--- src/rtl/call_return_stack_if.sv ---
// Call/return stack bus: control-unit side (master) and stack side (slave).
interface call_return_stack_if #(
  parameter int unsigned ADDR_W = 10,
  parameter int unsigned PTR_W  = 5
);
  logic              PUSH;
  logic              POP;
  logic [ADDR_W-1:0] PUSH_DATA;
  logic              FLUSH;
  logic [ADDR_W-1:0] STACK_OUT;
  logic [PTR_W:0]    COUNT;
  logic              EMPTY;
  logic              FULL;
  logic              OVF;
  logic              UNF;

  modport master (
    output PUSH, POP, PUSH_DATA, FLUSH,
    input  STACK_OUT, COUNT, EMPTY, FULL, OVF, UNF
  );

  modport slave (
    input  PUSH, POP, PUSH_DATA, FLUSH,
    output STACK_OUT, COUNT, EMPTY, FULL, OVF, UNF
  );
endinterface

--- src/rtl/call_return_stack.sv ---
// Hardware return-address stack feeding the PC FROM_STACK input.
// Grows downward; the top entry is read combinationally so RET has zero latency.
module call_return_stack #(
  parameter int unsigned ADDR_W = 10,
  parameter int unsigned PTR_W  = 5
) (
  input  logic                 CLK,
  input  logic                 RST,
  call_return_stack_if.slave   bus
);
  localparam int unsigned DEPTH = 1 << PTR_W;
  localparam int unsigned CNT_W = PTR_W + 1;

  logic [ADDR_W-1:0] mem [DEPTH];
  logic [PTR_W-1:0]  sp;
  logic [CNT_W-1:0]  count;
  logic              ovf;
  logic              unf;
  logic              empty_c;
  logic              full_c;

  // Occupancy flags derived from the entry count.
  always_comb begin
    empty_c = (count == CNT_W'(0));
    full_c  = (count == CNT_W'(DEPTH));
  end

  // Pointer, count, sticky error flags and RAM write; reset leaves RAM contents alone.
  always_ff @(posedge CLK) begin
    if (RST) begin
      sp    <= PTR_W'(0);
      count <= CNT_W'(0);
      ovf   <= 1'b0;
      unf   <= 1'b0;
    end else if (bus.FLUSH) begin
      sp    <= PTR_W'(0);
      count <= CNT_W'(0);
    end else begin
      case ({bus.PUSH, bus.POP})
        2'b10: begin
          if (full_c) begin
            ovf <= 1'b1;
          end else begin
            mem[sp - PTR_W'(1)] <= bus.PUSH_DATA;
            sp                  <= sp - PTR_W'(1);
            count               <= count + CNT_W'(1);
          end
        end
        2'b01: begin
          if (empty_c) begin
            unf <= 1'b1;
          end else begin
            sp    <= sp + PTR_W'(1);
            count <= count - CNT_W'(1);
          end
        end
        2'b11: begin
          if (empty_c) begin
            // Nothing to replace: acts as a plain push but records the bad pop.
            mem[sp - PTR_W'(1)] <= bus.PUSH_DATA;
            sp                  <= sp - PTR_W'(1);
            count               <= count + CNT_W'(1);
            unf                 <= 1'b1;
          end else begin
            mem[sp] <= bus.PUSH_DATA;
          end
        end
        default: ;
      endcase
    end
  end

  // Outputs: top of stack is a pure asynchronous read.
  assign bus.STACK_OUT = mem[sp];
  assign bus.COUNT     = count;
  assign bus.EMPTY     = empty_c;
  assign bus.FULL      = full_c;
  assign bus.OVF       = ovf;
  assign bus.UNF       = unf;
endmodule

--- src/flat_wrapper.sv ---
// flat-port wrapper written by rule: the top's interface ports become plain ports
module call_return_stack_flat 
#(
  parameter int unsigned ADDR_W = 10,
  parameter int unsigned PTR_W  = 5
)
  (CLK, RST, bus_PUSH, bus_POP, bus_PUSH_DATA, bus_FLUSH, bus_STACK_OUT, bus_COUNT, bus_EMPTY, bus_FULL, bus_OVF, bus_UNF);
  call_return_stack_if #(.ADDR_W(ADDR_W), .PTR_W(PTR_W)) bus_i ();
  input  logic CLK;
  input  logic RST;
  input wire logic [$bits(bus_i.PUSH)-1:0] bus_PUSH;
  input wire logic [$bits(bus_i.POP)-1:0] bus_POP;
  input wire logic [$bits(bus_i.PUSH_DATA)-1:0] bus_PUSH_DATA;
  input wire logic [$bits(bus_i.FLUSH)-1:0] bus_FLUSH;
  output wire logic [$bits(bus_i.STACK_OUT)-1:0] bus_STACK_OUT;
  output wire logic [$bits(bus_i.COUNT)-1:0] bus_COUNT;
  output wire logic [$bits(bus_i.EMPTY)-1:0] bus_EMPTY;
  output wire logic [$bits(bus_i.FULL)-1:0] bus_FULL;
  output wire logic [$bits(bus_i.OVF)-1:0] bus_OVF;
  output wire logic [$bits(bus_i.UNF)-1:0] bus_UNF;
  assign bus_i.PUSH = bus_PUSH;
  assign bus_i.POP = bus_POP;
  assign bus_i.PUSH_DATA = bus_PUSH_DATA;
  assign bus_i.FLUSH = bus_FLUSH;
  assign bus_STACK_OUT = bus_i.STACK_OUT;
  assign bus_COUNT = bus_i.COUNT;
  assign bus_EMPTY = bus_i.EMPTY;
  assign bus_FULL = bus_i.FULL;
  assign bus_OVF = bus_i.OVF;
  assign bus_UNF = bus_i.UNF;
  call_return_stack #(.ADDR_W(ADDR_W), .PTR_W(PTR_W)) u_core (.CLK(CLK), .RST(RST), .bus(bus_i));
endmodule
--- config.mk ---
export PLATFORM = ihp-sg13g2
export DESIGN_NAME = call_return_stack_flat
export DESIGN_NICKNAME = d
export VERILOG_FILES = /design/src/rtl/call_return_stack_if.sv /design/src/rtl/call_return_stack.sv /design/src/flat_wrapper.sv
export SDC_FILE = /design/constraint.sdc
export NUM_CORES = 1
export LEC_CHECK = 0
export BUFFER_PORTS_ARGS = -buffer_cell sg13g2_buf_2
export CORE_UTILIZATION = 35
export CTS_CLUSTER_DIAMETER = 100
export DETAILED_ROUTE_END_ITERATION = 8
export HOLD_SLACK_MARGIN = 0.05
export PLACE_DENSITY = 0.53
export SYNTH_ARGS = -nofsm -noshare
export SYNTH_HDL_FRONTEND = slang
export SYNTH_SLANG_ARGS = --single-unit
--- constraint.sdc ---
create_clock -name CLK -period 1.8 [get_ports CLK]
set_input_delay 0.36 -clock CLK [delete_from_list [all_inputs] [get_ports CLK]]
set_output_delay 0.36 -clock CLK [all_outputs]
set_load 0.02 [all_outputs]
==> results of run 1 <==
-- metrics by stage --
stage	util	setup slack [ns]
3_5_place_dp	0.3963	-0.08605
4_1_cts	0.4345	-0.1587
6_report	0.4361	-0.06844
5_1_grt	0.4361	-0.2252
2_1_floorplan	-	0.1329
3_3_place_gp	0.3963	-0.08170
-- layer usage --
layer   global-route usage  up-vias  wire length, um  part of all wire
Metal5                   0        -                0                 0
Metal4                   0        0              572             0.010
Metal3              0.1158      104            25630              0.46
Metal2              0.1597     4547            29620              0.53
Metal1                   -     5336                -                 -
-- how the worst max path moves through the flow --
stage                        end  cells after the start       from  slack, ns
2_1_floorplan   bus_STACK_OUT[7]                      7  flip-flop       0.13
3_3_place_gp   u_core.mem[17][5]                     11        RST      -0.08
3_5_place_dp   u_core.mem[17][8]                     11        RST      -0.09
4_1_cts         bus_STACK_OUT[8]                      7  flip-flop      -0.16
5_1_grt         bus_STACK_OUT[8]                      7  flip-flop      -0.23
6_report        bus_STACK_OUT[2]                     10  flip-flop      -0.07
-- cells by family (layout without fill, tap and decap cells) --
kind of cell,Yosys count,in the layout,synth area share
multiplexers,426,426,0.3110
other,1,338,0.0002390
AO/OA/AOI/OAI,95,95,0.03332
XOR/XNOR,4,4,0.001912
AND/OR/NAND/NOR,150,150,0.04767
flip-flops,338,338,0.5452
buffers and inverters,142,325,0.06064
-- sequential cells by signal (all words and copies together), names as in the netlist, named ones only --
signal,count
u_core.bus.UNF,1
u_core.bus.COUNT,6
u_core.sp,5
u_core.bus.OVF,1
u_core.mem,320
-- Yosys cell counts, drive strengths merged (2+ instances only) --
cell    instances  area (um2)
mux2          340        6169
dfrbpq        338       16560
buf           134        1798
mux4           86        3277
a21oi          29       274.0
o21ai          28       254.0
nor3           20       181.4
nand2          18       134.3
nor2           18       130.6
a221oi         17       246.8
nand3          17       154.2
a22oi          16       173.6
nor2b          16       145.2
and2           13       117.9
nand4          13       141.5
or4             9       130.6
inv             8       43.55
nand2b          7       63.50
or2             6       56.25
a21o            5       63.50
nor4            5       87.09
and3            4       50.80
xnor2           3       43.55
or3             2       27.22
-- worst max-delay path, delay by kind of cell (launching register included) --
family / cells / cell delay [ns]
flops: 1 / 0.20
buf+inv: 5 / 0.41
mux: 1 / 0.19
compound gates: 2 / 0.16
simple gates: 2 / 0.27
-- layout make-up --
class | instances | share of cell area
Sequential cell | 338 | 0.4436
Multi-Input combinational cell | 675 | 0.3222
Timing Repair Buffer | 258 | 0.09673
Clock buffer | 58 | 0.07045
Tie cell | 338 | 0.06569
Inverter | 8 | 0.001166
Clock inverter | 1 | 0.0001458
-- power groups by stage --
stage                     Combinational [W]  Clock (W)  Sequential (W)
after global routing                0.00192    0.00738          0.0114
final                               0.00177    0.00702          0.0114
after detailed placement            0.00162          0          0.0115
after global placement              0.00161          0          0.0115
after floorplan                     0.00131          0          0.0114
after CTS                           0.00175    0.00711          0.0114
-- timing repair --
action / in CTS / in global routing
endpoints found under the hold margin: 0 / 0
endpoints found under the setup margin: 53 / 202
pin swaps: 10 / 12
resized for setup: 62 / 22
setup buffers: 9 / 3
==> reports/results.tsv, run 1 <==
stage	metric	value	unit
global_route	first-pass GRT wire length	84.48	mm
floorplan	Die Area	0.1086	mm2
status	status	finished with violations	
placement	placed cell count	1606	
logic_synthesis	Gate Count Post-Synth	1156	
floorplan	I/O Pins	35	
floorplan	tap cells	0	
sta	max-fanout violation count	0	
placement	PortBufs	34	
global_route	largest net degree at the start of global routing	9	
sta	minimum clock period	1.868	ns
cells_and_area	most frequent cells in the layout	tiehi, mux2_1, dfrbpq_1	
sta	final worst slack	-0.06844	ns
logic_synthesis	Syn. warnings	1	
sta	unrepaired setup endpoints after global routing	true	
routing	Post-Route WL	55.83	mm
routing	WL per Instance	33.31	um
status	failing checks	negative setup slack	
pwr	internal power	0.01687	W
floorplan	core area	0.08564	mm2
sta	fin crit share	1.038	
worst_setup_path	Worst R2R End	u_core.mem[13][2]	
cells_and_area	ratio of cells with drive above 1 in the final layout	0.1444	
routing	via count	9987	
routing	Post-route DRC	0	
global_route	GRT Util Overall	0.06800	
logic_synthesis	Post-Syn Area	0.03037	mm2
sta	fmax	535.2	MHz
cells_and_area	Final Cell Area	0.03735	mm2
global_route	vias in the first global route	11150	
sta	Hold Slack	0.2249	ns
cells_and_area	fillers	4849	
placement	DP HPWL	41.80	mm
logic_synthesis	Seq/Total Area, Yosys	0.5452	
worst_setup_path	crit path DAT	1.51	ns
cells_and_area	fin cells	1676	
worst_setup_path	cell chain of the critical path	buf_16 -> buf_8 -> buf_16 -> buf_8 -> mux4_1 -> nor2b_2 -> a21oi_1 -> a22oi_1 -> and2_2 -> buf_8	
cells_and_area	multi-input combinational cell area	0.01203	mm2
run	total of max-cap violations	0	
placement	area post-placement	0.03394	mm2
floorplan	# rows	77	
clock_network	Inserted Clock Buffers	52	
worst_setup_path	max incr delay on CP	0.20	ns
logic_synthesis	Yosys cell types	37	
global_route	initial antenna violation count	0	
pwr	maximum vdd drop	6.164	mV
sta	Hold Violations, Final	0	
worst_hold_path	Hold Crit Depth	2	
worst_setup_path	flop2flop setup slack	0.12	ns
routing	Via-to-Cell Ratio	5.959	
cells_and_area	most common cell after layout, fill and taps aside	tiehi	
cells_and_area	P&R area growth vs syn	22.96	%
worst_setup_path	CP required	1.44	ns
global_route	grt ovf	0	
worst_setup_path	slowest CP cell	dfrbpq_2	
pwr	Power Dens Cells	540.3	mW/mm2
worst_setup_path	CP Capture Type	primary output	
clock_network	Reg clk slew, reported paths	0.03	ns
pwr	switching power	0.003307	W
floorplan	die width	329.6	um
clock_network	H-Tree Depth	3	
routing	Iter 0 DRT Violations	453	
sta	headroom to the max-slew limit	0.8746	
worst_setup_path	Reg-to-Reg Start	u_core.sp[0]	
cells_and_area	antenna cells	0	
floorplan	die height	329.6	um
worst_setup_path	CP Max Fanout	8	
worst_hold_path	Worst Hold Path EP	u_core.bus.UNF	
pwr	switch share	0.1639	
worst_hold_path	HP Class	in -> reg	
clock_network	buffer levels on the longest clock path	3	
worst_setup_path	worst r2r path cells	8	
clock_network	CTS Hold Bufs	0	
sta	clk_skew	0.005145	ns
sta	Final Setup Violations	8	
sta	setup TNS	-0.3389	ns
clock_network	CTS tree	built	
routing	Pre-antenna DRT Iters	4	
cells_and_area	FF/Latch Area	0.01657	mm2
pwr	total power	0.02018	W
logic_synthesis	#FFs+latches synth	338	
worst_setup_path	crit path launch type	flip-flop	
logic_synthesis	Main synth FF type	dfrbpq_1	
sta	Final Max Slew Viols	0	
pwr	clock power share	0.348	
worst_setup_path	most used cell, CP	buf_8	
clock_network	number of clock sinks	338	
clock_network	worst skew pair latency	0.28	ns
cells_and_area	fin nets	1686	
worst_setup_path	Crit Path Class	reg -> out	
pwr	Leakage	3298	nW
pwr	share of power burned in registers	0.564	
pwr	Comb power frac	0.088	
worst_hold_path	min-delay src	RST	
logic_synthesis	Mapped Avg Cell Area	26.27	um2
clock_network	Root Buffer	buf_16	
sta	Slew @ Worst Pin	0.3144	ns
routing	ANT nets after route	0	
placement	Placer Congestion	0.4499	
floorplan	Starting Density	0.3546	
Note: power is estimated with default switching activity, not from simulation.
==> run 2: changes to the inputs <==
Settings changed: CELL_PAD_IN_SITES_DETAIL_PLACEMENT set to 0, CELL_PAD_IN_SITES_GLOBAL_PLACEMENT set to 2, PLACE_DENSITY 0.53 to 0.65.
==> run 2 against run 1 <==
The flow still finishes with violations (negative setup slack). Via count grew 2.0%. Sequential power about the same. Sequential cell count unchanged. Clock power hardly changed. Cell area rose by 0.65%. Non-clock buffer count increased by 32. Critical path type unchanged. Critical endpoint is now bus_STACK_OUT[1].
==> reports/results.tsv, run 2 (synthesized netlist as in run 1, its figures left out) <==
stage	metric	value	unit	change
worst_setup_path	Crit Path Class	reg -> out		
worst_setup_path	CP Capture Type	primary output		
floorplan	Die Area	0.1086	mm2	unchanged
status	failing checks	negative setup slack		
cells_and_area	most frequent cells in the layout	tiehi, dfrbpq_1, mux2_1		
worst_setup_path	CP Max Fanout	6		-2
sta	headroom to the max-slew limit	0.8736		-0.0009970
floorplan	Starting Density	0.3546		unchanged
global_route	grt ovf	0		unchanged
sta	unrepaired setup endpoints after global routing	true		
worst_setup_path	crit path launch type	flip-flop		
floorplan	die width	329.6	um	unchanged
pwr	maximum vdd drop	7.664	mV	+24%
worst_hold_path	min-delay src	u_core.bus.UNF		
placement	placed cell count	1610		+0.25%
routing	ANT nets after route	0		unchanged
run	total of max-cap violations	0		unchanged
sta	Slew @ Worst Pin	0.3169	ns	+0.002500 ns
status	status	finished with violations		
pwr	share of power burned in registers	0.561		-0.003
routing	Post-route DRC	0		unchanged
cells_and_area	ratio of cells with drive above 1 in the final layout	0.1534		+0.009004
floorplan	die height	329.6	um	unchanged
global_route	largest net degree at the start of global routing	9		unchanged
sta	fmax	506.3	MHz	-5.4%
clock_network	buffer levels on the longest clock path	3		unchanged
sta	fin crit share	1.097		+0.05919
worst_hold_path	HP Class	reg -> reg		
cells_and_area	P&R area growth vs syn	23.76	%	
sta	Hold Violations, Final	0		unchanged
floorplan	# rows	77		unchanged
cells_and_area	antenna cells	0		unchanged
pwr	switch share	0.1661		+0.002190
pwr	clock power share	0.347		about the same
routing	Pre-antenna DRT Iters	4		unchanged
clock_network	CTS tree	built		
floorplan	tap cells	0		unchanged
routing	Via-to-Cell Ratio	5.962		about the same
global_route	initial antenna violation count	0		unchanged
pwr	total power	0.02029	W	+0.56%
cells_and_area	Finished Core Util	0.4389		+0.002839
clock_network	Inserted Clock Buffers	52		unchanged
pwr	switching power	0.003370	W	+1.9%
sta	Final Setup Violations	10		+2
sta	minimum clock period	1.975	ns	+0.1065 ns
routing	Iter 0 DRT Violations	428		-5.5%
sta	clk_skew	0.008120	ns	+0.002976 ns
cells_and_area	Largest register FFs	320		unchanged
global_route	vias in the first global route	11270		+1.1%
floorplan	I/O Pins	35		unchanged
worst_setup_path	crit path DAT	1.61	ns	+0.10 ns
routing	Post-Route WL	59.69	mm	+6.9%
cells_and_area	fin nets	1718		+1.9%
sta	Final Max Slew Viols	0		unchanged
pwr	Leakage	3276	nW	-0.67%
pwr	internal power	0.01692	W	+0.30%
sta	max-fanout violation count	0		unchanged
clock_network	Root Buffer	buf_16		
clock_network	CTS Hold Bufs	0		unchanged
routing	WL per Instance	34.95	um	+4.9%
placement	Placer Congestion	0.4501		about the same
pwr	Comb power frac	0.093		+0.005
clock_network	worst skew pair latency	0.28	ns	about the same
clock_network	H-Tree Depth	3		unchanged
clock_network	Reg clk slew, reported paths	0.03	ns	about the same
sta	final worst slack	-0.1750	ns	-0.1065 ns
cells_and_area	fillers	4875		+0.54%
cells_and_area	most common cell after layout, fill and taps aside	tiehi		
placement	PortBufs	34		unchanged
worst_setup_path	Reg-to-Reg Start	u_core.bus.COUNT[1]		
cells_and_area	fin cells	1708		+1.9%
global_route	first-pass GRT wire length	88.22	mm	+4.4%
global_route	GRT Util Overall	0.07231		+0.004315
pwr	Power Dens Cells	539.8	mW/mm2	about the same
routing	via count	10180		+2.0%
placement	DP HPWL	44.63	mm	+6.8%
clock_network	number of clock sinks	338		unchanged
cells_and_area	Largest Register	u_core.mem		
floorplan	core area	0.08564	mm2	unchanged
worst_setup_path	CP required	1.44	ns	about the same
==> run 2: layout make-up <==
cell class                 instances  area, um2  share of cell area
clock inverter                     1      5.443           0.0001448
sequential                       338      16560              0.4406
tie                              338       2453             0.06526
inverter                           8      45.36            0.001207
multi-input combinational        675      12060              0.3209
clock buffer                      58       2631             0.06999
timing repair buffer             290       3830              0.1019
==> run 2: critical path, cell delays in order (launching register included) <==
cell	delay (ns)
dfrbpq_2	0.21
buf_8	0.09
buf_16	0.07
buf_16	0.08
mux4_1	0.23
mux2_2	0.17
a22oi_1	0.19
nand2_1	0.11
buf_4	0.10
buf_8	0.08
==> run 2: stage by stage <==
step	TNS [ns]	hold slack (ns)	cell area [um2]	setup slack, ns
finish	-1.174	0.2863	37590	-0.1750
global route	-2.514	0.2642	37590	-0.3110
CTS	-1.985	0.2499	37130	-0.2503
detailed placement	-7.542	0.2843	33900	-0.1544
global placement	-6.384	0.2723	33900	-0.1378
floorplan	0	0.2985	32820	0.1329
==> run 2: metal layers <==
layer / routed length [um] / share of wire / GRT usage
Metal4: 578 / 0.0097 / 0
Metal3: 27670 / 0.46 / 0.1238
Metal2: 31440 / 0.53 / 0.1690
Metal5: 0 / 0 / 0
==> run 2: worst paths after layout <==
check	to	slack (ns)	depth (start not counted)
worst min-delay path	u_core.bus.UNF	0.29	2
worst max register to register	u_core.mem[9][0]	0.14	10
worst min register to register	u_core.bus.UNF	0.29	2
worst max-delay path	bus_STACK_OUT[1]	-0.17	9
==> run 2: timing repair <==
action / 4_1_cts / 5_1_grt
resized for setup: 47 / 37
setup endpoints to repair: 51 / 194
pin swaps: 11 / 14
setup buffers: 17 / 23
==> run 2: power by group through the flow <==
stage               clock network (W)  logic, W  registers (W)
detailed placement                  0   0.00169         0.0115
finish                        0.00703   0.00188         0.0114
global placement                    0   0.00168         0.0115
global route                  0.00740   0.00203         0.0114
CTS                           0.00712   0.00181         0.0114
floorplan                           0   0.00131         0.0114
==> run 3: changes to the inputs <==
Settings changed: SETUP_SLACK_MARGIN set to 0.1.
Clock period 1.8 ns to 2.41 ns, I/O delays scaled along.
==> run 3 against run 2 <==
The run now ends clean. First-iteration DRC count down 14%. Non-clock buffer count down 71. Sequential cell count unchanged. Largest power group unchanged.
==> reports/results.tsv, run 3 (synthesized netlist as in run 1, its figures left out) <==
stage	metric	value	unit	change
worst_hold_path	HP Class	reg -> reg		
clock_network	Inserted Clock Buffers	52		unchanged
sta	clk_skew	0.008675	ns	+0.0005546 ns
global_route	first-pass GRT wire length	87.22	mm	-1.1%
clock_network	worst skew pair latency	0.28	ns	about the same
status	status	finished clean		
cells_and_area	P&R area growth vs syn	17.62	%	
routing	Iter 0 DRT Violations	367		-14%
routing	WL per Instance	35.77	um	+2.4%
sta	headroom to the max-slew limit	0.8387		-0.03488
sta	minimum clock period	2.165	ns	
sta	Final Setup Violations	0		-10
sta	Slew @ Worst Pin	0.4044	ns	+0.08745 ns
routing	Via-to-Cell Ratio	6.060		+1.7%
cells_and_area	Largest register FFs	320		unchanged
placement	PortBufs	34		unchanged
routing	Post-route DRC	0		unchanged
sta	final worst slack	0.2450	ns	+0.4200 ns
routing	Post-Route WL	58.55	mm	-1.9%
run	total of max-cap violations	0		unchanged
worst_setup_path	crit path DAT	1.68	ns	+0.07 ns
global_route	grt ovf	0		unchanged
cells_and_area	most frequent cells in the layout	mux2_1, dfrbpq_1, tiehi		
sta	fmax	461.9	MHz	
routing	Pre-antenna DRT Iters	6		+2
clock_network	CTS Hold Bufs	0		unchanged
worst_setup_path	crit path launch type	flip-flop		
global_route	initial antenna violation count	0		unchanged
worst_setup_path	CP Capture Type	primary output		
cells_and_area	most common cell after layout, fill and taps aside	mux2_1		
sta	setup TNS	0	ns	+1.174 ns
sta	Hold Violations, Final	0		unchanged
clock_network	Root Buffer	buf_16		
worst_setup_path	Crit Path Class	reg -> out		
placement	Placer Congestion	0.4517		+0.36%
clock_network	CTS tree	built		
pwr	Leakage	3348	nW	+2.2%
sta	Hold Slack	0.2882	ns	+0.001919 ns
floorplan	Starting Density	0.3546		unchanged
pwr	Power Dens Cells	418.7	mW/mm2	-22%
cells_and_area	fin nets	1647		-4.1%
worst_setup_path	CP required	1.93	ns	+0.49 ns
clock_network	H-Tree Depth	3		unchanged
global_route	vias in the first global route	10960		-2.7%
sta	max-fanout violation count	0		unchanged
clock_network	Reg clk slew, reported paths	0.02	ns	about the same
sta	unrepaired setup endpoints after global routing	true		
cells_and_area	fillers	4975		+2.1%
floorplan	I/O Pins	35		unchanged
routing	ANT nets after route	0		unchanged
floorplan	tap cells	0		unchanged
floorplan	core area	0.08564	mm2	unchanged
floorplan	# rows	77		unchanged
global_route	largest net degree at the start of global routing	9		unchanged
sta	fin crit share	0.8983		
cells_and_area	Largest Register	u_core.mem		
floorplan	die height	329.6	um	unchanged
floorplan	die width	329.6	um	unchanged
clock_network	buffer levels on the longest clock path	3		unchanged
cells_and_area	antenna cells	0		unchanged
routing	via count	9921		-2.6%
clock_network	Setup Buffers After CTS	0		-17
cells_and_area	ratio of cells with drive above 1 in the final layout	0.09957		-0.05382
pwr	maximum vdd drop	15.76	mV	+110%
placement	worst slack, placed	0.2026	ns	+0.3571 ns
sta	Final Max Slew Viols	0		unchanged
clock_network	number of clock sinks	338		unchanged
floorplan	Die Area	0.1086	mm2	unchanged
global_route	GRT Util Overall	0.07134		-0.0009675
worst_setup_path	CP Max Fanout	8		+2
placement	DP HPWL	44.34	mm	-0.66%
run 3: cell types whose count changed in the layout (fill, tap and decap cells not counted), sizes merged:
cell  change
buf      -71
run 3: metal layers:
layer   vias up  GRT usage  wire length [um]
Metal5        -          0                 0
Metal4        0          0               840
Metal1     5259          -                 -
Metal3       94     0.1183             26600
Metal2     4568     0.1715             31120
run 3: final timing paths:
| path | startpoint | end | slack (ns) | cells past startpoint |
|---|---|---|---|---|
| hold reg to reg | u_core.bus.UNF | u_core.bus.UNF | 0.29 | 2 |
| setup reg to reg | u_core.bus.COUNT[1] | u_core.mem[1][4] | 0.35 | 7 |
| setup / recovery | flip-flop | bus_STACK_OUT[0] | 0.25 | 8 |
| hold / removal | u_core.bus.UNF | u_core.bus.UNF | 0.29 | 2 |
run 3: power breakdown:
part           switching (W)  internal (W)  total (W)
clock                0.00176       0.00350    0.00526
combinational       0.000537      0.000663    0.00120
sequential          0.000185       0.00832    0.00850
total                0.00248        0.0125     0.0150
run 3: final cells by class:
cell class | count | area [um2] | share of cell area
sequential | 338 | 16560 | 0.4635
clock buffer | 58 | 2631 | 0.07365
timing repair buffer | 219 | 2050 | 0.05739
multi-input combinational | 675 | 11980 | 0.3354
inverter | 8 | 43.55 | 0.001219
clock inverter | 1 | 5.443 | 0.0001524
tie | 338 | 2453 | 0.06867
run 3: what timing repair did:
item / 4_1_cts / 5_1_grt
pin swaps: 2 / 2
hold endpoints to repair: 0 / 0
endpoints found under the setup margin: 10 / 10
resized for setup: 14 / 15
run 3: critical path: stages (launching register included):
cell and delay [ns]:
dfrbpq_1 0.21, buf_8 0.13, buf_4 0.17, buf_2 0.16, mux4_1 0.26, a21oi_1 0.13, a22oi_1 0.10, and2_1 0.13
buf_2 0.11
run 3: metrics by stage:
| stage | instances | cell area (um2) | total power, W | utilization |
|---|---|---|---|---|
| 2_1_floorplan | 1493 | 32820 | 0.009467 | - |
| 3_3_place_gp | 1578 | 32950 | 0.009742 | 0.3847 |
| 3_5_place_dp | 1578 | 32950 | 0.009759 | 0.3847 |
| 4_1_cts | 1637 | 35640 | 0.01503 | 0.4161 |
| 5_1_grt | 1637 | 35720 | 0.01539 | 0.4171 |
| 6_report | 1637 | 35720 | 0.01496 | 0.4171 |
